$ cat src/rtl/alu_cmd_issuer.sv
// rtl/alu_cmd_issuer.sv - buffers ALU commands and replays each as a load/persist/reset sequence
module alu_cmd_issuer #(
  parameter int DATA_W      = 8,
  parameter int OPSEL_W     = 7,
  parameter int DEPTH       = 4,
  parameter int HOLD_CYCLES = 2
) (
  input  logic               clk,
  input  logic               rst,
  input  logic               cmd_valid,
  output logic               cmd_ready,
  input  logic [DATA_W-1:0]  cmd_a,
  input  logic [DATA_W-1:0]  cmd_b,
  input  logic [OPSEL_W-1:0] cmd_op,
  output logic               on,
  output logic [2:0]         in_sel,
  output logic [DATA_W-1:0]  num1,
  output logic [DATA_W-1:0]  num2,
  output logic [OPSEL_W-1:0] out_sel,
  output logic               busy,
  output logic               err_op,
  output logic [7:0]         issued_count
);
  localparam int AW = $clog2(DEPTH);
  localparam int HW = (HOLD_CYCLES > 1) ? $clog2(HOLD_CYCLES) : 1;

  typedef enum logic [1:0] {S_IDLE, S_LOAD, S_HOLD, S_CLEAR} state_t;
  state_t state, state_n;

  logic [DATA_W-1:0]  mem_a  [DEPTH];
  logic [DATA_W-1:0]  mem_b  [DEPTH];
  logic [OPSEL_W-1:0] mem_op [DEPTH];
  logic [AW-1:0]      rd_ptr, wr_ptr, head_idx;
  logic [AW:0]        count;
  logic [HW-1:0]      hold_cnt, hold_cnt_n;
  logic               full, xfer, op_legal, push, pop, bypass;
  logic [DATA_W-1:0]  head_a, head_b;
  logic [OPSEL_W-1:0] head_op;
  logic               on_n;
  logic [2:0]         in_sel_n;
  logic [DATA_W-1:0]  num1_n, num2_n;
  logic [OPSEL_W-1:0] out_sel_n;

  assign full      = (count == (AW+1)'(DEPTH));
  assign cmd_ready = rst && !full;
  assign op_legal  = (cmd_op != '0) && ((cmd_op & (cmd_op - OPSEL_W'(1))) == '0);
  assign xfer      = cmd_valid && cmd_ready;
  assign push      = xfer && op_legal;
  // The head is popped on the edge leaving CLEAR, so CLEAR->LOAD must look one slot ahead.
  assign pop       = (state == S_CLEAR);
  assign head_idx  = (state == S_CLEAR) ? rd_ptr + AW'(1) : rd_ptr;
  // When only the finishing entry remains, the next head is the command being pushed this edge.
  assign bypass    = (state == S_CLEAR) && (count == (AW+1)'(1));
  assign head_a    = bypass ? cmd_a  : mem_a[head_idx];
  assign head_b    = bypass ? cmd_b  : mem_b[head_idx];
  assign head_op   = bypass ? cmd_op : mem_op[head_idx];
  assign busy      = (count != '0) || (state != S_IDLE);

  // FIFO storage; emptiness is governed by the pointers, so the array needs no reset
  always_ff @(posedge clk) begin
    if (push) begin
      mem_a[wr_ptr]  <= cmd_a;
      mem_b[wr_ptr]  <= cmd_b;
      mem_op[wr_ptr] <= cmd_op;
    end
  end

  // Next state and next registered ALU control values
  always_comb begin
    state_n    = state;
    hold_cnt_n = hold_cnt;
    on_n       = on;
    in_sel_n   = in_sel;
    num1_n     = num1;
    num2_n     = num2;
    out_sel_n  = out_sel;
    case (state)
      S_IDLE:  if (count != '0) state_n = S_LOAD;
      S_LOAD: begin
        state_n    = S_HOLD;
        hold_cnt_n = '0;
      end
      S_HOLD: begin
        if (hold_cnt == HW'(HOLD_CYCLES - 1)) state_n = S_CLEAR;
        else hold_cnt_n = hold_cnt + HW'(1);
      end
      S_CLEAR: state_n = ((count > (AW+1)'(1)) || push) ? S_LOAD : S_IDLE;
      default: state_n = S_IDLE;
    endcase
    case (state_n)
      S_IDLE: begin
        on_n     = 1'b0;
        in_sel_n = 3'b000;
      end
      S_LOAD: begin
        on_n      = 1'b1;
        in_sel_n  = 3'b010;
        num1_n    = head_a;
        num2_n    = head_b;
        out_sel_n = head_op;
      end
      S_HOLD: begin
        on_n     = 1'b1;
        in_sel_n = 3'b100;
      end
      default: begin
        on_n     = 1'b1;
        in_sel_n = 3'b001;
      end
    endcase
  end

  // State, FIFO bookkeeping, registered outputs and counters
  always_ff @(posedge clk or negedge rst) begin
    if (!rst) begin
      state        <= S_IDLE;
      hold_cnt     <= '0;
      rd_ptr       <= '0;
      wr_ptr       <= '0;
      count        <= '0;
      on           <= 1'b0;
      in_sel       <= 3'b000;
      num1         <= '0;
      num2         <= '0;
      out_sel      <= '0;
      err_op       <= 1'b0;
      issued_count <= 8'd0;
    end else begin
      state    <= state_n;
      hold_cnt <= hold_cnt_n;
      on       <= on_n;
      in_sel   <= in_sel_n;
      num1     <= num1_n;
      num2     <= num2_n;
      out_sel  <= out_sel_n;
      err_op   <= xfer && !op_legal;
      if (push) wr_ptr <= wr_ptr + AW'(1);
      if (pop)  rd_ptr <= rd_ptr + AW'(1);
      if (push && !pop)      count <= count + (AW+1)'(1);
      else if (pop && !push) count <= count - (AW+1)'(1);
      if (state_n == S_LOAD) issued_count <= issued_count + 8'd1;
    end
  end
endmodule
$ cat config.mk
export PLATFORM = ihp-sg13g2
export DESIGN_NAME = alu_cmd_issuer
export DESIGN_NICKNAME = d
export VERILOG_FILES = /design/src/rtl/alu_cmd_issuer.sv
export SDC_FILE = /design/constraint.sdc
export NUM_CORES = 1
export LEC_CHECK = 0
export ABC_AREA = 1
export BUFFER_PORTS_ARGS = -buffer_cell sg13g2_buf_2
export CAP_MARGIN = 10
export CORE_ASPECT_RATIO = 0.75
export CORE_MARGIN = 17
export CORE_UTILIZATION = 35
export DETAILED_ROUTE_END_ITERATION = 6
export GPL_TIMING_DRIVEN = 0
export SYNTH_ARGS = -nofsm -noshare
export SYNTH_HDL_FRONTEND = slang
export SYNTH_SLANG_ARGS = --single-unit
export TNS_END_PERCENT = 100
$ cat constraint.sdc
create_clock -name clk -period 1.2 [get_ports clk]
set_input_delay 0.12 -clock clk [delete_from_list [all_inputs] [get_ports clk]]
set_output_delay 0.12 -clock clk [all_outputs]
set_load 0.01 [all_outputs]
==> flow_summary.yaml, run 1 <==
clocking:
  tritoncts: "built"
  root_buffer: "buf_8"
  cts_buffers: 49
  clk_latency_ns: 0.38
  clkTransAtPathRegs_ns: 0.03
  cts_buffer_depth: 3
  htree_levels: 5
  cts.sinks: 138
layout:
  syn_to_final_growth_pct: 58.2
  final_core_util_pct: 56.3
  regArea_um2: 6770
  diodes: 0
  nets: 1151
  multi_input_area_um2: 4930
  fillers: 1718
  drive_gt1_share_pct: 32.0
floorplanning:
  dieWidth_um: 249
  tap-cell-count: 0
  start_util_pct: 35.6
  rows: 42
  io_pins: 64
  core-area_um2: 34100
  design.die.area_um2: 48600
  die_h_um: 195
setup_path:
  cp.required_ns: 1.46
  path_max_fanout: 5
  r2r_slack_ns: -0.30
  startpoint_type: "flip-flop"
  worstSetupEndpointType: "flip-flop"
  path_buf_inv: 11
  r2r-start: "state[0]$_DFF_PN0_"
  reg2reg_depth: 16
  critical_path_arrival_ns: 1.76
  worst_path_most_repeated_cell: "buf_1"
  cp_cell_sequence: "nand2_2 > inv_2 > buf_1 > buf_1 > buf_1 > buf_1 > buf_1 > buf_1 > nand2_2 > nand2_2 > buf_8 > buf_16 > buf_16 > buf_2 > nand2_2 > nand2_2"
  crit_slowest_cell: "dfrbpq_2"
  critPathTopFamily: "buffers and inverters"
  path_class: "reg2reg"
  max_stage_delay_ns: 0.19
  rr_endpoint: "num1[7]$_DFFE_PN0P_"
sta:
  min_period_over_period_pct: 125
  tightest_slew_ns: 0.268
  setup_viol: 131
  fin_ws_ns: -0.301
  hold_ws_ns: 0.0233
  max_freq_mhz: 666
  setup-tns-final_ns: -25.80
  rsz0062_at_grt: "yes"
  min_period_ns: 1.50
  drv_fanout: 1
  finalClockSkew_ns: 0.0243
  finalHoldViolations: 0
  relSlewSlack_pct: 89.3
  drv_slew: 0
detailed_routing:
  ant_nets: 0
  wl_per_cell_um: 29.8
  via_per_inst: 5.83
  drt_iter0_markers: 428
  drt_pre_antenna_iters: 5
  num_vias: 6607
  drcViolationCount: 0
  totalWireLength_mm: 33.8
synth:
  yosysWarningCount: 1
  synth_top_cell_area_share_pct: 55.7
  synth.area.top_cells: "dfrbpq_1 56%, nand2_1 16%, o21ai_1 6.9%"
  yosys_register_bits: 138
  ys_seq_area_share_pct: 55.7
  synth_cell_types: 24
  avgSynthCellArea_um2: 15.6
  netlist_instances: 777
  mappedNetlistArea_um2: 12100
  synth.largest_area_cell: "dfrbpq_1"
power_and_ir_drop:
  power.density_nw_per_um2: 1130
  vdd_ir_drop_max_uv: 57300
  p_total_mw: 21.7
  power_leakage_nw: 1130
run_status:
  status: "finished, violations left"
  violations: "max-fanout violations, negative setup slack"
hold_path:
  worstHoldStart: "cmd_b[2]"
  min_path_type: "in2reg"
  hold_path_depth: 3
  hold_path_end: "mem_b[1][2]$_DFFE_PP_"
run:
  maxCapViolations: 0
grt:
  grt_overflow_total: 0
  track_usage_pct: 8.26
  antenna_found_initial: 0
  grt_pass1_vias: 6519
  grt_max_degree: 17
  grt_pass1_wl_mm: 45.9
placed_design:
  numPortBuffers: 63
  post-dp-hpwl_mm: 20.6
  gp_congestion: 0.490
  dp_slack_ns: -1.53
==> cells in the mapped netlist <==
cell / instances
a21oi_1: 49
buf_1: 12
buf_2: 21
buf_4: 11
buf_8: 7
dfrbpq_1: 138
inv_1: 38
inv_2: 5
nand2_1: 275
nand2_2: 2
nand2b_1: 4
nand3_1: 86
nand4_1: 2
nor2_1: 10
nor2_2: 3
nor2b_1: 4
nor2b_2: 1
nor3_1: 1
nor3_2: 1
nor4_1: 1
o21ai_1: 92
tiehi: 1
xnor2_1: 9
xor2_1: 4
==> layer usage <==
layer   routed length (um)  GRT usage [%]  up-vias
Metal5                  15              0        -
Metal4                1960          0.221        4
Metal3               14700           14.5      278
Metal2               17100           18.7     3068
Metal1                   -              -     3257
==> cell usage in the layout (no fill, tap or decap), drive strengths merged <==
cell / instances
a21oi: 49
buf: 296
dfrbpq: 138
dlygate4sd3: 10
inv: 53
nand2: 277
nand2b: 4
nand3: 86
nand4: 2
nor2: 13
nor2b: 5
nor3: 2
nor4: 1
o21ai: 92
tiehi: 92
xnor2: 9
xor2: 4
==> logic make-up after synthesis <==
logic type	share of synthesized area [%]
and+or+nand+nor	25.1
buffers and inverters	6.97
AOI/OAI and AO/OA	10.5
DFF	55.7
xor gates and xnor gates	1.56
other	0.0598
==> worst min-delay path, stage by stage <==
cell	delay, ns
buf_2	0.06
inv_1	0.09
o21ai_1	0.08
==> metrics by stage <==
stage	cell area (um2)	std cells
CTS	18100	1104
detailed placement	13800	988
global route	19200	1133
finish	19200	1133
global placement	13400	931
floorplan	12800	868
==> layout make-up <==
| cell class | instances | area share [%] |
|---|---|---|
| repair buffers | 209 | 18.7 |
| multi-input cells | 544 | 25.7 |
| clock inverters | 10 | 0.284 |
| flip-flops and latches | 138 | 35.3 |
| clock buffers | 49 | 7.84 |
| inverters | 43 | 1.35 |
| plain buffers | 48 | 7.37 |
| tie cells | 92 | 3.48 |
==> sequential cells by signal, indices dropped and copies added, names as in the netlist <==
signal and cells:
mem_a 32, mem_b 32, mem_op 28, issued_count 8, num1 8, num2 8
out_sel 7, count 3, in_sel 3, rd_ptr 2, state 2, wr_ptr 2
err_op 1, hold_cnt 1, on 1
==> report_power, final <==
part	switching (mW)	internal, mW	total [mW]
logic	3.97	4.27	8.25
clock network	1.73	3.97	5.71
registers	0.332	7.45	7.79
total	6.04	15.7	21.7
==> repair_timing <==
action                     4_1_cts  5_1_grt
hold endpoints to repair         8        9
pin swaps                       19       21
hold buffers                     6        4
setup endpoints to repair      134      131
setup buffers                   54       30
gates resized for setup        275      117
==> worst max path at each step <==
stage	endpoint	from	cells after the start
after CTS	mem_b[1][3]$_DFFE_PP_	count[1]$_DFFE_PN0P_	15
after global placement	num2[1]$_DFFE_PN0P_	rst	13
after global routing	mem_op[3][6]$_DFFE_PP_	rst	14
final	num1[7]$_DFFE_PN0P_	state[0]$_DFF_PN0_	16
after detailed placement	num2[2]$_DFFE_PN0P_	rst	17
after floorplan	num2[0]$_DFFE_PN0P_	state[0]$_DFF_PN0_	11
Note: power is estimated with default switching activity, not from simulation.
==> run 2: changes to the inputs <==
--- a/config.mk
+++ b/config.mk
@@ -8,7 +8,6 @@
 export ABC_AREA = 1
 export BUFFER_PORTS_ARGS = -buffer_cell sg13g2_buf_2
 export CAP_MARGIN = 10
-export CORE_ASPECT_RATIO = 0.75
 export CORE_MARGIN = 17
 export CORE_UTILIZATION = 35
 export DETAILED_ROUTE_END_ITERATION = 6
==> flow_summary.yaml, run 2 (synthesized netlist as in run 1, its figures left out) <==
layout:
  final_core_util_pct: 56.1
  diodes: 0
  drive_gt1_share_pct: 30.6
  nets: 1145
  layout_common_cells: "213 x nand2_1, 133 x dfrbpq_1, 92 x o21ai_1, 92 x tiehi, 86 x nand3_1"
  multi_input_area_um2: 4930
  syn_to_final_growth_pct: 56.0
  final_common_cell: "nand2_1"
  top_regs: "mem_a x32, mem_b x32, mem_op x28"
  fillers: 1665
  fin_area_um2: 18900
  regArea_um2: 6770
sta:
  max_freq_mhz: 720
  rsz0062_at_grt: "yes"
  drv_slew: 0
  tightest_slew_ns: 0.249
  setup_viol: 128
  relSlewSlack_pct: 90.1
  fin_ws_ns: -0.189
  min_period_over_period_pct: 116
  drv_fanout: 1
  min_period_ns: 1.39
  finalClockSkew_ns: 0.0105
  finalHoldViolations: 0
setup_path:
  reg2reg_depth: 17
  worstSetupEndpointType: "flip-flop"
  startpoint_type: "flip-flop"
  rr_endpoint: "num2[0]$_DFFE_PN0P_"
  path_class: "reg2reg"
  r2r-start: "count[0]$_DFFE_PN0P_"
  crit_path_end: "num2[0]$_DFFE_PN0P_"
  critical_path_arrival_ns: 1.63
  cp.required_ns: 1.44
  path_max_fanout: 8
  r2r_slack_ns: -0.19
  critPathLaunch: "count[0]$_DFFE_PN0P_"
detailed_routing:
  wl_metal2_mm: 17.3
  metal4WireLength_mm: 2.60
  ant_nets: 0
  drt_pre_antenna_iters: 5
  drcViolationCount: 0
  drt_iter0_markers: 535
  wl_per_cell_um: 29.1
  via_per_inst: 5.97
  top_layer: "Metal5"
  wl_metal3_mm: 12.9
  totalWireLength_mm: 32.8
  num_vias: 6726
floorplanning:
  start_util_pct: 36.0
  die_h_um: 220
  rows: 48
  dieWidth_um: 220
  design.die.area_um2: 48500
  io_pins: 64
  core-area_um2: 33700
  tap-cell-count: 0
power_and_ir_drop:
  netSwitchingFraction_pct: 27.8
  p_int_mw: 15.8
  pwr-share-comb_pct: 38.2
  power.density_nw_per_um2: 1160
  vdd_ir_drop_max_uv: 18800
  clockPowerShare_pct: 26.3
  power.switching_mw: 6.09
  p_seq_share_pct: 35.5
  power_leakage_nw: 1120
clocking:
  cts_buffer_depth: 3
  clk_latency_ns: 0.37
  hold_buffers: 0
  tritoncts: "built"
  cts_buffers: 49
  root_buffer: "buf_8"
  htree_levels: 5
  clkTransAtPathRegs_ns: 0.03
  cts.sinks: 138
run_status:
  violations: "max-fanout violations, negative setup slack"
  status: "finished, violations left"
grt:
  grt_max_degree: 17
  track_usage_pct: 8.48
  grt_pass1_wl_mm: 46.6
  grt_overflow_total: 0
  antenna_found_initial: 0
  grt_pass1_vias: 6391
run:
  maxCapViolations: 0
placed_design:
  gp_congestion: 0.459
  placed_area_um2: 13800
  numPortBuffers: 63
  post-dp-hpwl_mm: 20.6
  dp_slack_ns: -1.04
hold_path:
  worstHoldStart: "cmd_op[3]"
  min_path_type: "in2reg"
==> run 2: cell types whose count changed in the layout (fill, tap and decap cells not counted), moves of 4 or more <==
cell,change
a21oi_2,+14
dlygate4sd3_1,-10
nand2_2,-20
a21oi_1,-14
nand2_1,+20
buf_4,+4
buf_2,-9
buf_1,+14
==> run 2: cell type report <==
type	instances	area share (%)
plain buffers	48	7.08
clock buffers	49	7.95
clock inverters	10	0.288
inverters	43	1.43
multi-input cells	544	26.0
flip-flops and latches	138	35.8
tie cells	92	3.53
repair buffers	203	17.9
==> run 2: stage by stage <==
stage                     power (mW)  setup TNS (ns)  hold WS, ns  cells
after CTS                       20.8          -12.30      0.00131   1112
final                           21.9          -16.09       0.0159   1127
after global placement          12.0          -91.72        0.277    931
after floorplan                 10.6               0        0.217    868
after detailed placement        12.4         -104.73        0.281    989
after global routing            22.8          -31.37     -0.00710   1127
==> run 2: power by group through the flow <==
stage               sequential (mW)  clock [mW]  combinational, mW
floorplan                      7.80           0               2.79
global placement               7.76           0               4.27
detailed placement             7.78           0               4.61
CTS                            7.75        5.70               7.30
global route                   7.82        6.01               8.93
finish                         7.77        5.76               8.37
==> run 2: worst max-delay path, cell delays in order, from the launching register on <==
cell	delay [ns]
dfrbpq_2	0.20
nor2_2	0.05
nand2_2	0.03
nand2_2	0.06
inv_4	0.04
nand2_2	0.06
inv_1	0.04
nand3_1	0.07
buf_4	0.10
buf_8	0.08
nand2_2	0.03
nand2_2	0.08
nand2_2	0.05
buf_8	0.11
buf_16	0.08
buf_16	0.07
nand2_2	0.06
nand2_2	0.04
==> run 2: how the worst min path moves through the flow <==
stage / endpoint / slack [ns] / cells past startpoint
2_1_floorplan: count[0]$_DFFE_PN0P_ / 0.22 / 0
5_1_grt: mem_b[1][6]$_DFFE_PP_ / -0.007 / 3
4_1_cts: mem_op[3][3]$_DFFE_PP_ / 0.001 / 3
3_5_place_dp: mem_a[2][2]$_DFFE_PP_ / 0.28 / 2
3_3_place_gp: mem_op[2][0]$_DFFE_PP_ / 0.28 / 2
6_report: mem_op[3][3]$_DFFE_PP_ / 0.02 / 3
==> run 2: layer usage <==
layer	vias to the layer above	GRT usage [%]
Metal2	3141	22.2
Metal5	-	0
Metal4	2	0.552
Metal3	327	12.3
Metal1	3256	-
==> run 2: repair_timing <==
action / in CTS / in global routing
pin swaps: 30 / 25
gates resized for setup: 308 / 59
setup buffers: 69 / 26
setup endpoints to repair: 131 / 132
==> run 3: changes to the inputs <==
==> constraint.sdc (replaced) <==
create_clock -name clk -period 1.2 [get_ports clk]
set_input_delay 0.12 -clock clk [delete_from_list [all_inputs] [get_ports clk]]
set_output_delay 0.12 -clock clk [all_outputs]
set_load 0.005 [all_outputs]
==> flow_summary.yaml, run 3 (synthesized netlist as in run 1, its figures left out) <==
setup_path:
  path_class: "reg2reg"
  cp.required_ns: 1.44
  reg2reg_depth: 14
  worstSetupEndpointType: "flip-flop"
  r2r-start: "count[0]$_DFFE_PN0P_"
  startpoint_type: "flip-flop"
  rr_endpoint: "mem_b[0][3]$_DFFE_PP_"
  path_max_fanout: 8
  r2r_slack_ns: -0.22
  max_stage_delay_ns: 0.19
  critical_path_arrival_ns: 1.67
  cp_cell_sequence: "nor2_2 > nand2_1 > nand2_1 > inv_2 > nand2_2 > nor3_2 > buf_8 > nand3_1 > buf_2 > buf_8 > buf_16 > buf_16 > buf_1 > o21ai_1"
  crit_slowest_cell: "dfrbpq_2"
clocking:
  htree_levels: 5
  tritoncts: "built"
  cts.sinks: 138
  cts_buffer_depth: 3
  root_buffer: "buf_8"
  cts_buffers: 49
  clkTransAtPathRegs_ns: 0.03
  clk_latency_ns: 0.37
sta:
  min_period_over_period_pct: 119
  drv_fanout: 1
  finalClockSkew_ns: 0.00767
  setup-tns-final_ns: -19.48
  rsz0062_at_grt: "yes"
  min_period_ns: 1.42
  setup_viol: 127
  finalHoldViolations: 0
  relSlewSlack_pct: 90.4
  max_freq_mhz: 702
  tightest_slew_ns: 0.240
  hold_ws_ns: 0.0112
  drv_slew: 0
  fin_ws_ns: -0.224
detailed_routing:
  wl_metal2_mm: 16.6
  via_per_inst: 5.85
  totalWireLength_mm: 31.5
  wl_per_cell_um: 28.2
  metal4WireLength_mm: 2.31
  drcViolationCount: 0
  drt_pre_antenna_iters: 4
  num_vias: 6530
  ant_nets: 0
  wl_metal3_mm: 12.5
  drt_iter0_markers: 390
hold_path:
  hold_path_end: "mem_op[0][4]$_DFFE_PP_"
  min_path_type: "in2reg"
  worstHoldStart: "cmd_op[4]"
  hold_path_depth: 3
floorplanning:
  io_pins: 64
  die_h_um: 220
  tap-cell-count: 0
  design.die.area_um2: 48500
  dieWidth_um: 220
  start_util_pct: 36.0
  core-area_um2: 33700
  rows: 48
power_and_ir_drop:
  vdd_ir_drop_max_uv: 54600
  power.density_nw_per_um2: 1130
  power_leakage_nw: 1140
grt:
  antenna_found_initial: 0
  grt_pass1_wl_mm: 46.7
  grt_pass1_vias: 6603
  track_usage_pct: 8.53
  grt_max_degree: 17
  grt_overflow_total: 0
placed_design:
  dp_cells: 988
  post-dp-hpwl_mm: 20.5
  numPortBuffers: 63
  gp_congestion: 0.456
run_status:
  status: "finished, violations left"
  violations: "max-fanout violations, negative setup slack"
layout:
  nets: 1134
  final_common_cell: "nand2_1"
  layout_common_cells: "217 x nand2_1, 133 x dfrbpq_1, 92 x o21ai_1, 92 x tiehi, 87 x buf_2"
  diodes: 0
  fillers: 1733
  drive_gt1_share_pct: 30.1
  instances_no_fill: 1116
  top_regs: "mem_a x32, mem_b x32, mem_op x28"
  syn_to_final_growth_pct: 52.0
run:
  maxCapViolations: 0
==> run 3: cell type report <==
cell class / instances / area [um2] / share of cell area, %
Inverter: 43 / 258 / 1.40
Sequential cell: 138 / 6770 / 36.7
Tie cell: 92 / 668 / 3.62
Multi-Input combinational cell: 544 / 4870 / 26.4
Timing Repair Buffer: 193 / 3180 / 17.2
Clock buffer: 49 / 1500 / 8.16
Buffer: 47 / 1140 / 6.17
Clock inverter: 10 / 54.4 / 0.295
==> run 3: what timing repair did <==
| item | 4_1_cts | 5_1_grt |
|---|---|---|
| setup buffers | 90 | 18 |
| resized for setup | 257 | 75 |
| pin swaps | 22 | 14 |
| endpoints found under the setup margin | 132 | 133 |
| hold buffers | 3 | 0 |
| hold endpoints to repair | 4 | 0 |
==> run 3: how the worst max path moves through the flow <==
stage / from / end / slack (ns) / cells past startpoint
global route: count[1]$_DFFE_PN0P_ / mem_a[3][1]$_DFFE_PP_ / -0.32 / 13
finish: count[0]$_DFFE_PN0P_ / mem_b[0][3]$_DFFE_PP_ / -0.22 / 14
global placement: rst / mem_b[0][4]$_DFFE_PP_ / -0.82 / 9
floorplan: count[1]$_DFFE_PN0P_ / mem_a[1][5]$_DFFE_PP_ / 0.006 / 13
detailed placement: rst / mem_b[1][1]$_DFFE_PP_ / -1.09 / 15
CTS: count[0]$_DFFE_PN0P_ / mem_b[0][0]$_DFFE_PP_ / -0.18 / 13
==> run 3: critical path: cells and delay by family, from the launching register on <==
kind / cells / cell delay (ns)
AO/OA/AOI/OAI: 1 / 0.07
buffers and inverters: 7 / 0.61
flip-flops: 1 / 0.19
AND/OR/NAND/NOR: 6 / 0.42
==> run 3: routing by layer <==
| metal | vias to the layer above | part of all wire, % | GRT usage (%) |
|---|---|---|---|
| Metal4 | 4 | 7.3 | 1.23 |
| Metal2 | 3010 | 53 | 21.6 |
| Metal5 | - | 0.13 | 0 |
| Metal1 | 3233 | - | - |
| Metal3 | 283 | 40 | 12.4 |
==> run 3: metrics by stage <==
| stage | total power [mW] | instance area (um2) | worst slack, ns | utilization (%) |
|---|---|---|---|---|
| floorplan | 10.5 | 12800 | 0.00577 | - |
| global placement | 12.0 | 13400 | -0.819 | 39.6 |
| detailed placement | 12.3 | 13800 | -1.09 | 40.9 |
| CTS | 20.0 | 18000 | -0.184 | 53.4 |
| global route | 21.8 | 18400 | -0.318 | 54.7 |
| finish | 20.9 | 18400 | -0.224 | 54.7 |
==> run 3: power breakdown <==
group,total (mW),switching (mW),internal [mW]
Clock,5.75,1.77,3.97
Combinational,7.39,3.73,3.66
Sequential,7.76,0.311,7.45
